==> src/rtl/cpu_run_ctrl.sv <==
// Execution sequencer for the single-cycle CPU: generates clk_cpu for free run, single step, N-cycle burst and run-until-breakpoint.
// Optional build macro CPU_CYCLE_COUNT_EN adds a 32-bit count of issued CPU cycles on cyc_cnt.
module cpu_run_ctrl #(
  parameter int BURST_W     = 16,
  parameter int SYNC_STAGES = 2
) (
  input  logic               clk,
  input  logic               rst,
  input  logic               run,
  input  logic               step,
  input  logic               go,
  input  logic [BURST_W-1:0] burst_n,
  input  logic               bp_en,
  input  logic [31:0]        bp_addr,
  input  logic [31:0]        pc,
  output logic               clk_cpu,
  output logic               busy,
  output logic               bp_hit,
  output logic [2:0]         state,
  output logic [31:0]        cyc_cnt
);

  typedef enum logic [2:0] {
    S_HALT  = 3'd0,
    S_STEP  = 3'd1,
    S_RUN   = 3'd2,
    S_BURST = 3'd3,
    S_BRK   = 3'd4
  } state_t;

  // Stage 0 takes the raw {go, step, run}; the last stage is the usable value.
  logic [SYNC_STAGES-1:0][2:0] r_sync;
  logic                        r_step_prev;
  logic                        r_go_prev;

  state_t             r_state;
  logic               r_clk_cpu;
  logic               r_busy;
  logic               r_bp_hit;
  logic               r_skip;
  logic [BURST_W-1:0] r_remaining;

  logic w_run_s;
  logic w_step_s;
  logic w_go_s;
  logic w_step_edge;
  logic w_go_edge;
  logic w_tick;
  logic w_bp;
  logic w_pulse_start;

  always_ff @(posedge clk or posedge rst) begin
    if (rst) begin
      r_sync <= '0;
    end else begin
      r_sync <= {r_sync[SYNC_STAGES-2:0], {go, step, run}};
    end
  end

  assign w_run_s     = r_sync[SYNC_STAGES-1][0];
  assign w_step_s    = r_sync[SYNC_STAGES-1][1];
  assign w_go_s      = r_sync[SYNC_STAGES-1][2];
  assign w_step_edge = w_step_s & ~r_step_prev;
  assign w_go_edge   = w_go_s & ~r_go_prev;

  // A new pulse may only start on a clk where clk_cpu is low, which also gives the 2-clk minimum period.
  assign w_tick = ~r_clk_cpu;
  assign w_bp   = bp_en && (pc == bp_addr) && !r_skip;

  always_comb begin
    w_pulse_start = 1'b0;
    if (w_tick) begin
      case (r_state)
        S_STEP:  w_pulse_start = 1'b1;
        S_RUN:   w_pulse_start = w_run_s && !w_bp;
        S_BURST: w_pulse_start = (r_remaining != '0) && !w_step_edge && !w_bp;
        default: w_pulse_start = 1'b0;
      endcase
    end
  end

  always_ff @(posedge clk or posedge rst) begin
    if (rst) begin
      r_step_prev <= 1'b0;
      r_go_prev   <= 1'b0;
      r_state     <= S_HALT;
      r_clk_cpu   <= 1'b0;
      r_busy      <= 1'b0;
      r_bp_hit    <= 1'b0;
      r_skip      <= 1'b0;
      r_remaining <= '0;
    end else begin
      r_step_prev <= w_step_s;
      r_go_prev   <= w_go_s;

      if (w_pulse_start) begin
        r_clk_cpu <= 1'b1;
        r_skip    <= 1'b0;
      end else begin
        r_clk_cpu <= 1'b0;
      end

      case (r_state)
        S_HALT: begin
          if (w_run_s) begin
            r_state  <= S_RUN;
            r_busy   <= 1'b1;
            r_skip   <= 1'b1;
            r_bp_hit <= 1'b0;
          end else if (w_step_edge) begin
            r_state  <= S_STEP;
            r_busy   <= 1'b1;
            r_bp_hit <= 1'b0;
          end else if (w_go_edge && (burst_n != '0)) begin
            r_state     <= S_BURST;
            r_busy      <= 1'b1;
            r_skip      <= 1'b1;
            r_bp_hit    <= 1'b0;
            r_remaining <= burst_n;
          end
        end

        S_STEP: begin
          if (r_clk_cpu) begin
            r_state <= S_HALT;
            r_busy  <= 1'b0;
          end
        end

        S_RUN: begin
          if (w_tick && !w_run_s) begin
            r_state <= S_HALT;
            r_busy  <= 1'b0;
          end else if (w_tick && w_bp) begin
            r_state  <= S_BRK;
            r_busy   <= 1'b0;
            r_bp_hit <= 1'b1;
          end
        end

        S_BURST: begin
          if (w_step_edge) begin
            r_remaining <= '0;
          end
          if (w_tick) begin
            if (w_step_edge || (r_remaining == '0)) begin
              r_state <= S_HALT;
              r_busy  <= 1'b0;
            end else if (w_bp) begin
              r_state     <= S_BRK;
              r_busy      <= 1'b0;
              r_bp_hit    <= 1'b1;
              r_remaining <= '0;
            end else begin
              r_remaining <= r_remaining - 1'b1;
            end
          end
        end

        S_BRK: begin
          if (!w_run_s) begin
            r_state <= S_HALT;
          end
        end

        default: begin
          r_state <= S_HALT;
          r_busy  <= 1'b0;
        end
      endcase
    end
  end

`ifdef CPU_CYCLE_COUNT_EN
  logic [31:0] r_cyc_cnt;

  always_ff @(posedge clk or posedge rst) begin
    if (rst) begin
      r_cyc_cnt <= '0;
    end else if (w_pulse_start) begin
      r_cyc_cnt <= r_cyc_cnt + 32'd1;
    end
  end

  assign cyc_cnt = r_cyc_cnt;
`else
  assign cyc_cnt = '0;
`endif

  assign clk_cpu = r_clk_cpu;
  assign busy    = r_busy;
  assign bp_hit  = r_bp_hit;
  assign state   = r_state;

endmodule

==> config.mk <==
export PLATFORM = asap7
export DESIGN_NAME = cpu_run_ctrl
export DESIGN_NICKNAME = d
export VERILOG_FILES = /design/src/rtl/cpu_run_ctrl.sv
export SDC_FILE = /design/constraint.sdc
export NUM_CORES = 1
export LEC_CHECK = 0
export BUFFER_PORTS_ARGS = -buffer_cell BUFx2_ASAP7_75t_R
export CORE_ASPECT_RATIO = 0.5
export CORE_MARGIN = 2
export CORE_UTILIZATION = 54
export CORNER = TC
export DETAILED_ROUTE_END_ITERATION = 16
export PLACE_DENSITY = 0.88
export RECOVER_POWER = 25
export SLEW_MARGIN = 20
export SYNTH_ARGS = -nofsm -noshare
export SYNTH_HDL_FRONTEND = slang
export SYNTH_SLANG_ARGS = --single-unit
==> constraint.sdc <==
# times in ps, capacitances in fF
create_clock -name clk -period 560 [get_ports clk]
set_input_delay 28 -clock clk [delete_from_list [all_inputs] [get_ports clk]]
set_output_delay 28 -clock clk [all_outputs]
set_load 2 [all_outputs]
== Word-level counts from Yosys, hierarchy flattened ==
Cells that the tools add are included.

* Multiplexer cells: 46
* Reduce and logical (&&, ||, !) cells: 23
* Bitwise operators: 6
* Eq/ne operators: 18
* Add/sub/neg operators: 1

{| class="wikitable"
|+ Operators with widths
! kind !! number
|-
| 2-to-1 mux 16 bit || 7
|-
| equality test 32 bit || 1
|-
| case mux 16 bit (2 select lines) || 1
|-
| nonzero test 16 bit || 2
|-
| 2-to-1 mux 3 bit || 10
|-
| 2-to-1 mux 1 bit || 24
|-
| != test 2 bit, second input constant || 10
|-
| zero test 16 bit || 1
|-
| subtractor 16 x 1 -> 16 bit, second input constant || 1
|-
| case mux 3 bit (5 select lines) || 1
|-
| AND reduction 6 bit || 2
|-
| logical AND 1 bit || 8
|-
| AND reduction 7 bit || 1
|-
| equality test 3 x 2 -> 1 bit, second input constant || 2
|-
| != test 3 bit, second input constant || 2
|-
| case mux 1 bit (3 select lines) || 2
|-
| case mux 1 bit (5 select lines) || 1
|-
| zero test 1 bit || 4
|-
| != test 4 bit, second input constant || 1
|-
| inverter 1 bit || 4
|-
| AND reduction 4 bit || 1
|-
| equality test 3 x 1 -> 1 bit, second input constant || 1
|-
| equality test 3 bit, second input constant || 1
|-
| zero test 3 bit || 1
|-
| 4 further kinds || 5
|}

* Bits of input ports: 86
* Register bits: 31
* Word-level logic and storage cells: 104

== Longest topological paths before layout ==
* Word-level depth: 12
* Gate-level depth with buffers: 9

== Least setup slack after synthesis ==
OpenSTA, ideal clock, no wires.

* Path kind: reg-to-reg
* From: register r_state[0], in the netlist state[0]
* To: register r_remaining[0]
* Slack: 217.5 ps
* Arrival time: 323.1 ps
* Buffers on the path: 2
* Required time: 540.6 ps
* Period minus slack after synthesis: 342.5 ps
* Cell stages (with the launch flop): 10
* Cell sequence: DFFASRHQNx1 > BUFx2 > AND3x1 > OA211x2 > OA211x2 > BUFx2 > OR2x2 > NAND2x2 > AO32x1 > AO21x1

* Cells in the longest elaborated chain, start to end: 3

{| class="wikitable"
|+ Ends and longest elaborated chain
! what !! RTL line !! text
|-
| start: declaration || 36 || <nowiki>state_t r_state;</nowiki>
|-
| start signal: assignment || 86 || <nowiki>r_state <= S_HALT;</nowiki>
|-
| start signal: assignment || 106 || <nowiki>r_state <= S_RUN;</nowiki>
|-
| start signal: assignment || 111 || <nowiki>r_state <= S_STEP;</nowiki>
|-
| equality test 3 x 2 -> 1 bit / zero test 3 bit (equally long branches) || 103 || <nowiki>case (r_state)</nowiki>
|-
| nonzero test 2 bit (no line) / != test 2 bit (equally long branches) || - ||
|-
| AND reduction 4 bit (no line) || - ||
|-
| end signal: assignment || 119 || <nowiki>r_remaining <= burst_n;</nowiki>
|-
| end signal: assignment || 155 || <nowiki>r_remaining <= r_remaining - 1'b1;</nowiki>
|-
| end: declaration || 41 || <nowiki>logic [BURST_W-1:0] r_remaining;</nowiki>
|}

Parallel ways exist; a longest one is shown, timed or not.
A chain may end at the register's enable or synchronous reset.

== Worst setup path after layout ==
* From: register r_state[2], in the netlist state[2]
* To: register r_bp_hit, in the netlist bp_hit

* Cells in the longest elaborated chain, start to end: 3

{| class="wikitable"
|+ Ends and longest elaborated chain
! what !! RTL line !! text
|-
| equality test 3 x 2 -> 1 bit / zero test 3 bit (equally long branches) || 103 ||
|-
| != test 2 bit (no line), or another cell as far along || - ||
|-
| AND reduction 7 bit (no line) || - ||
|-
| end signal: assignment || 109 || <nowiki>r_bp_hit <= 1'b0;</nowiki>
|-
| end signal: assignment || 113 || <nowiki>r_bp_hit <= 1'b0;</nowiki>
|-
| end signal: assignment || 118 || <nowiki>r_bp_hit <= 1'b0;</nowiki>
|-
| end: declaration || 39 || <nowiki>logic r_bp_hit;</nowiki>
|}

Parallel ways exist; a longest one is shown, timed or not.

==> report_table.html <==
<table>
<tr><th>Metric</th><th>Value</th></tr>
<tr><th colspan="2">Layout</th></tr>
<tr><td>Net count of the finished layout</td><td>slightly below 500</td></tr>
<tr><td>Number of antenna diodes</td><td>0</td></tr>
<tr><td>Cell area after layout</td><td>46.1 sq um</td></tr>
<tr><td>Filler cell count</td><td>approximately 330</td></tr>
<tr><td>Area growth from synthesis to layout</td><td>25.5%</td></tr>
<tr><td>Fraction of layout instances using a drive strength above 1</td><td>0.441</td></tr>
<tr><th colspan="2">STA</th></tr>
<tr><td>Final period utilization</td><td>0.715</td></tr>
<tr><td># setup viols final</td><td>0</td></tr>
<tr><td>Min Tclk post-route</td><td>401 ps</td></tr>
<tr><td>Max-slew violations</td><td>0</td></tr>
<tr><td>Actual transition at the worst max-transition pin</td><td>119 ps</td></tr>
<tr><td>RSZ-0062 raised after global routing</td><td>false</td></tr>
<tr><td>TNS Setup</td><td>0 ps</td></tr>
<tr><td>Hold Fails Final Rpt</td><td>0</td></tr>
<tr><td>Relative slew slack</td><td>0.627</td></tr>
<tr><td>Smallest setup slack after layout</td><td>159 ps</td></tr>
<tr><td>Maximum clock frequency</td><td>2500 MHz</td></tr>
<tr><td>Worst clock skew</td><td>~3.2 ps</td></tr>
<tr><th colspan="2">Detailed routing</th></tr>
<tr><td>Vias/cell</td><td>6.73</td></tr>
<tr><td>Number of detailed-route iterations in the first pass</td><td>4</td></tr>
<tr><td>Vias after detailed routing</td><td>3040</td></tr>
<tr><td>Wire length after detailed routing</td><td>974 um</td></tr>
<tr><td>Post-route DRC violation count</td><td>0</td></tr>
<tr><td>WL per Instance</td><td>2.15 um</td></tr>
<tr><td>Count of nets left with antenna violations after detail routing</td><td>0</td></tr>
<tr><td>Detailed router's first-iteration violation count</td><td>61</td></tr>
<tr><th colspan="2">GRT</th></tr>
<tr><td>Total track usage</td><td>0.0748</td></tr>
<tr><td>Global-route wire length before repair</td><td>1490 um</td></tr>
<tr><td>Vias in the first global route</td><td>2983</td></tr>
<tr><td>Congestion Overflow GR</td><td>0</td></tr>
<tr><td>Pin count of the biggest net entering global routing</td><td>18</td></tr>
<tr><th colspan="2">Floorplan</th></tr>
<tr><td>Initial standard-cell utilization of the core</td><td>0.560</td></tr>
<tr><td>Die outline area</td><td>around 150 sq um</td></tr>
<tr><td>Chip width</td><td>15.7 um</td></tr>
<tr><td>Height of the die</td><td>9.83 um</td></tr>
<tr><td>FP Rows</td><td>21</td></tr>
<tr><td>Number of ports placed on the die boundary</td><td>roughly 120</td></tr>
<tr><td>Core Box Area</td><td>65.5 sq um</td></tr>
<tr><th colspan="2">Clock tree</th></tr>
<tr><td>Source-to-sink clock delay at the later pin of the worst-skew pair</td><td>55 ps</td></tr>
<tr><td>Total number of clock tree sinks</td><td>31</td></tr>
<tr><td>Worst-path clk slew</td><td>21 ps</td></tr>
<tr><td>Clock tree from TritonCTS</td><td>built</td></tr>
<tr><td>Root Buffer Master</td><td>BUFx4_ASAP7_75t_R</td></tr>
<tr><td>Post-CTS Setup Repair Bufs</td><td>0</td></tr>
<tr><td>Buffers from clock root to sink, at most</td><td>2</td></tr>
<tr><td>Total clock buffers created by CTS</td><td>5</td></tr>
<tr><td>Number of levels the H-tree was split into</td><td>2</td></tr>
<tr><th colspan="2">Placement</th></tr>
<tr><td>Total half-perimeter wirelength after legalization and detailed placement</td><td>853 um</td></tr>
<tr><td>RD Place Congestion</td><td>0.614</td></tr>
<tr><td>Area after detailed placement</td><td>between 40 and 50 sq um</td></tr>
<tr><td>Pre-CTS setup slack</td><td>169 ps</td></tr>
<tr><td>Count of input and output buffers</td><td>91</td></tr>
<tr><th colspan="2">Pwr</th></tr>
<tr><td>Proportion of power drawn by flip-flops and latches</td><td>0.342</td></tr>
<tr><td>Leak pwr</td><td>30.6 nW</td></tr>
<tr><td>Net switching power figure</td><td>0.140 mW</td></tr>
<tr><td>Cell area power density</td><td>just under 8000 nW/um^2</td></tr>
<tr><td>Cell internal pwr</td><td>approximately 0.22 mW</td></tr>
<tr><td>VDD IR-drop max</td><td>between 2000 and 3000 uV</td></tr>
<tr><td>Power share of the clock group</td><td>0.148</td></tr>
<tr><td>Gate power share</td><td>0.510</td></tr>
<tr><td>Net switching fraction of the power</td><td>0.385</td></tr>
<tr><th colspan="2">Synthesis</th></tr>
<tr><td>Count of state elements after synthesis</td><td>31</td></tr>
<tr><td>Post-synthesis area per instance</td><td>0.132 sq um</td></tr>
<tr><td>Share of the synthesized area in the top cell type</td><td>0.320</td></tr>
<tr><td>Warnings from Yosys</td><td>1</td></tr>
<tr><td>Synthesized area</td><td>36.7 sq um</td></tr>
<tr><td>Instance count of the mapped netlist</td><td>279</td></tr>
<tr><td>Share of the yosys chip area belonging to registers</td><td>0.320</td></tr>
<tr><td>Dominant cells by area after synthesis</td><td>DFFASRHQNx1_ASAP7_75t_R, XOR2x2_ASAP7_75t_R, BUFx2_ASAP7_75t_R</td></tr>
<tr><td>Largest area contributor in the netlist</td><td>DFFASRHQNx1_ASAP7_75t_R</td></tr>
<tr><td>Post-synthesis cell type count</td><td>35</td></tr>
<tr><th colspan="2">Hold path</th></tr>
<tr><td>Type of the tightest min-delay check</td><td>primary input to flop</td></tr>
<tr><td>Worst hold path endpoint</td><td>r_remaining[13]$_DFFE_PP0P_</td></tr>
<tr><td>Number of cells on the worst hold path</td><td>2</td></tr>
<tr><td>Hold Path Origin</td><td>burst_n[13]</td></tr>
<tr><th colspan="2">Worst setup path</th></tr>
<tr><td>Worst-path fanout max</td><td>12</td></tr>
<tr><td>Number of cells traversed by the worst register-to-register path</td><td>7</td></tr>
<tr><td>Worst setup SP type</td><td>flop</td></tr>
<tr><td>Critical path class</td><td>flop to flop</td></tr>
<tr><td>Startpoint of the most critical register-to-register path</td><td>state[2]$_DFFE_PP0P_</td></tr>
<tr><td>Worst R2R Setup Slack</td><td>159 ps</td></tr>
<tr><td>Crit path capture type</td><td>flop</td></tr>
<tr><td>Reg-to-Reg End</td><td>bp_hit$_DFFE_PP0P_</td></tr>
<tr><td>Worst Path Required</td><td>598 ps</td></tr>
<tr><td>Arrival time reported for the critical path endpoint</td><td>439 ps</td></tr>
<tr><th colspan="2">Outcome</th></tr>
<tr><td>Result of the run</td><td>finished clean</td></tr>
<tr><th colspan="2">Job</th></tr>
<tr><td>Max-capacitance violation count</td><td>0</td></tr>
</table>
==> cell usage after synthesis, drive strengths merged <==
cell / count
OA221: 1
AND5: 2
AND3: 10
AND2: 9
OAI22: 5
AO21: 10
OAI21: 4
NAND2: 9
AOI221: 1
AO221: 6
AOI211: 1
NAND3: 1
AOI21: 5
AO22: 1
TIELO: 1
DFFASRHQN: 31
XNOR2: 15
AND4: 8
OR2: 3
TIEHI: 1
OR3: 9
OR5: 4
OA211: 5
AO222: 10
AO32: 3
INV: 41
OA21: 4
BUF: 41
NOR2: 9
XOR2: 21
OR4: 8
==> flip-flops by register name (all words and copies together), names as in the netlist <==
name / cells
r_skip: 1
r_step_prev: 1
clk_cpu: 1
r_sync: 6
state: 3
r_go_prev: 1
bp_hit: 1
busy: 1
r_remaining: 16
==> worst max path at each step <==
stage / startpoint / end / slack (ps)
2_1_floorplan: state[0]$_DFFE_PP0P_ / r_remaining[0]$_DFFE_PP0P_ / 218
3_3_place_gp: state[2]$_DFFE_PP0P_ / bp_hit$_DFFE_PP0P_ / 182
3_5_place_dp: state[2]$_DFFE_PP0P_ / bp_hit$_DFFE_PP0P_ / 169
4_1_cts: state[2]$_DFFE_PP0P_ / bp_hit$_DFFE_PP0P_ / 166
5_1_grt: state[2]$_DFFE_PP0P_ / bp_hit$_DFFE_PP0P_ / 149
6_report: state[2]$_DFFE_PP0P_ / bp_hit$_DFFE_PP0P_ / 159
==> worst max-delay path, cell delays in order (launching register included) <==
cell                     delay (ps)
DFFASRHQNx1_ASAP7_75t_R          83
INVx1_ASAP7_75t_R                30
OR3x1_ASAP7_75t_R                63
OR3x1_ASAP7_75t_R                58
OAI21x1_ASAP7_75t_R              16
AOI211x1_ASAP7_75t_R             66
NAND2x2_ASAP7_75t_R              37
OA21x2_ASAP7_75t_R               28
==> repair_timing <==
action | CTS | global route
hold endpoints to repair | 10 | 0
gates resized for setup | 0 | 0
hold buffers | 10 | 0
==> cell type report <==
cell class	count	area, sq um	share of cell area
Sequential cell	31	11.8	0.255
Timing Repair Buffer	103	7.51	0.163
Tap cell	42	1.22	0.0266
Clock buffer	7	0.889	0.0193
Multi-Input combinational cell	164	20.1	0.436
Tie cell	63	2.76	0.0598
Clock inverter	1	0.0729	0.00158
Inverter	41	1.79	0.0389
==> power by group through the flow <==
stage          logic, mW  clock network, mW  registers [mW]
2_1_floorplan      0.168                  0           0.113
3_3_place_gp       0.178                  0           0.124
3_5_place_dp       0.182                  0           0.125
4_1_cts            0.184             0.0541           0.123
5_1_grt            0.192             0.0558           0.126
6_report           0.185             0.0536           0.124
==> per-layer routing <==
metal  wire [um]  global-route usage
M2           298               0.131
M3           388               0.130
M4           235              0.0845
M5            52              0.0278
M6             0                   0
M7             0                   0
==> layout by cell type (no fill, tap or decap), types with 2 or more instances in the layout <==
cell	synthesis	final
BUFx2_ASAP7_75t_R	39	103
INVx1_ASAP7_75t_R	41	41
TIELOx1_ASAP7_75t_R	1	32
DFFASRHQNx1_ASAP7_75t_R	31	31
TIEHIx1_ASAP7_75t_R	1	31
XOR2x2_ASAP7_75t_R	20	20
XNOR2x2_ASAP7_75t_R	15	15
AND3x1_ASAP7_75t_R	10	10
AO21x1_ASAP7_75t_R	10	10
AO222x2_ASAP7_75t_R	10	10
AND2x2_ASAP7_75t_R	9	9
NOR2x1_ASAP7_75t_R	9	9
OR3x1_ASAP7_75t_R	9	9
OR4x1_ASAP7_75t_R	8	8
AND4x1_ASAP7_75t_R	8	8
NAND2x1_ASAP7_75t_R	7	7
AO221x1_ASAP7_75t_R	6	6
OA211x2_ASAP7_75t_R	5	5
OAI22x1_ASAP7_75t_R	5	5
AOI21x1_ASAP7_75t_R	5	5
BUFx4_ASAP7_75t_R	0	5
OAI21x1_ASAP7_75t_R	4	4
OA21x2_ASAP7_75t_R	4	4
OR5x1_ASAP7_75t_R	3	3
OR2x2_ASAP7_75t_R	3	3
AO32x1_ASAP7_75t_R	3	3
AND5x1_ASAP7_75t_R	2	2
NAND2x2_ASAP7_75t_R	2	2
==> stage by stage <==
stage                     total power, mW   util  cells  hold slack, ps
after floorplan                     0.280      -    340            17.6
after global placement              0.302  0.675    432            33.5
after detailed placement            0.307  0.679    434            33.6
after CTS                           0.362  0.705    452            1.99
after global routing                0.374  0.703    452           0.691
final                               0.362  0.703    452            2.05
==> cell families (layout without fill, tap and decap cells) <==
kind of cell	Yosys count	after routing	synth area share
xor gates and xnor gates	36	36	0.158
AOI/OAI and AO/OA	56	56	0.201
and+or+nand+nor	72	72	0.188
DFF	31	31	0.320
buffers and inverters	82	152	0.131
other	2	63	0.00238
Power figures use the tool's default switching activity.
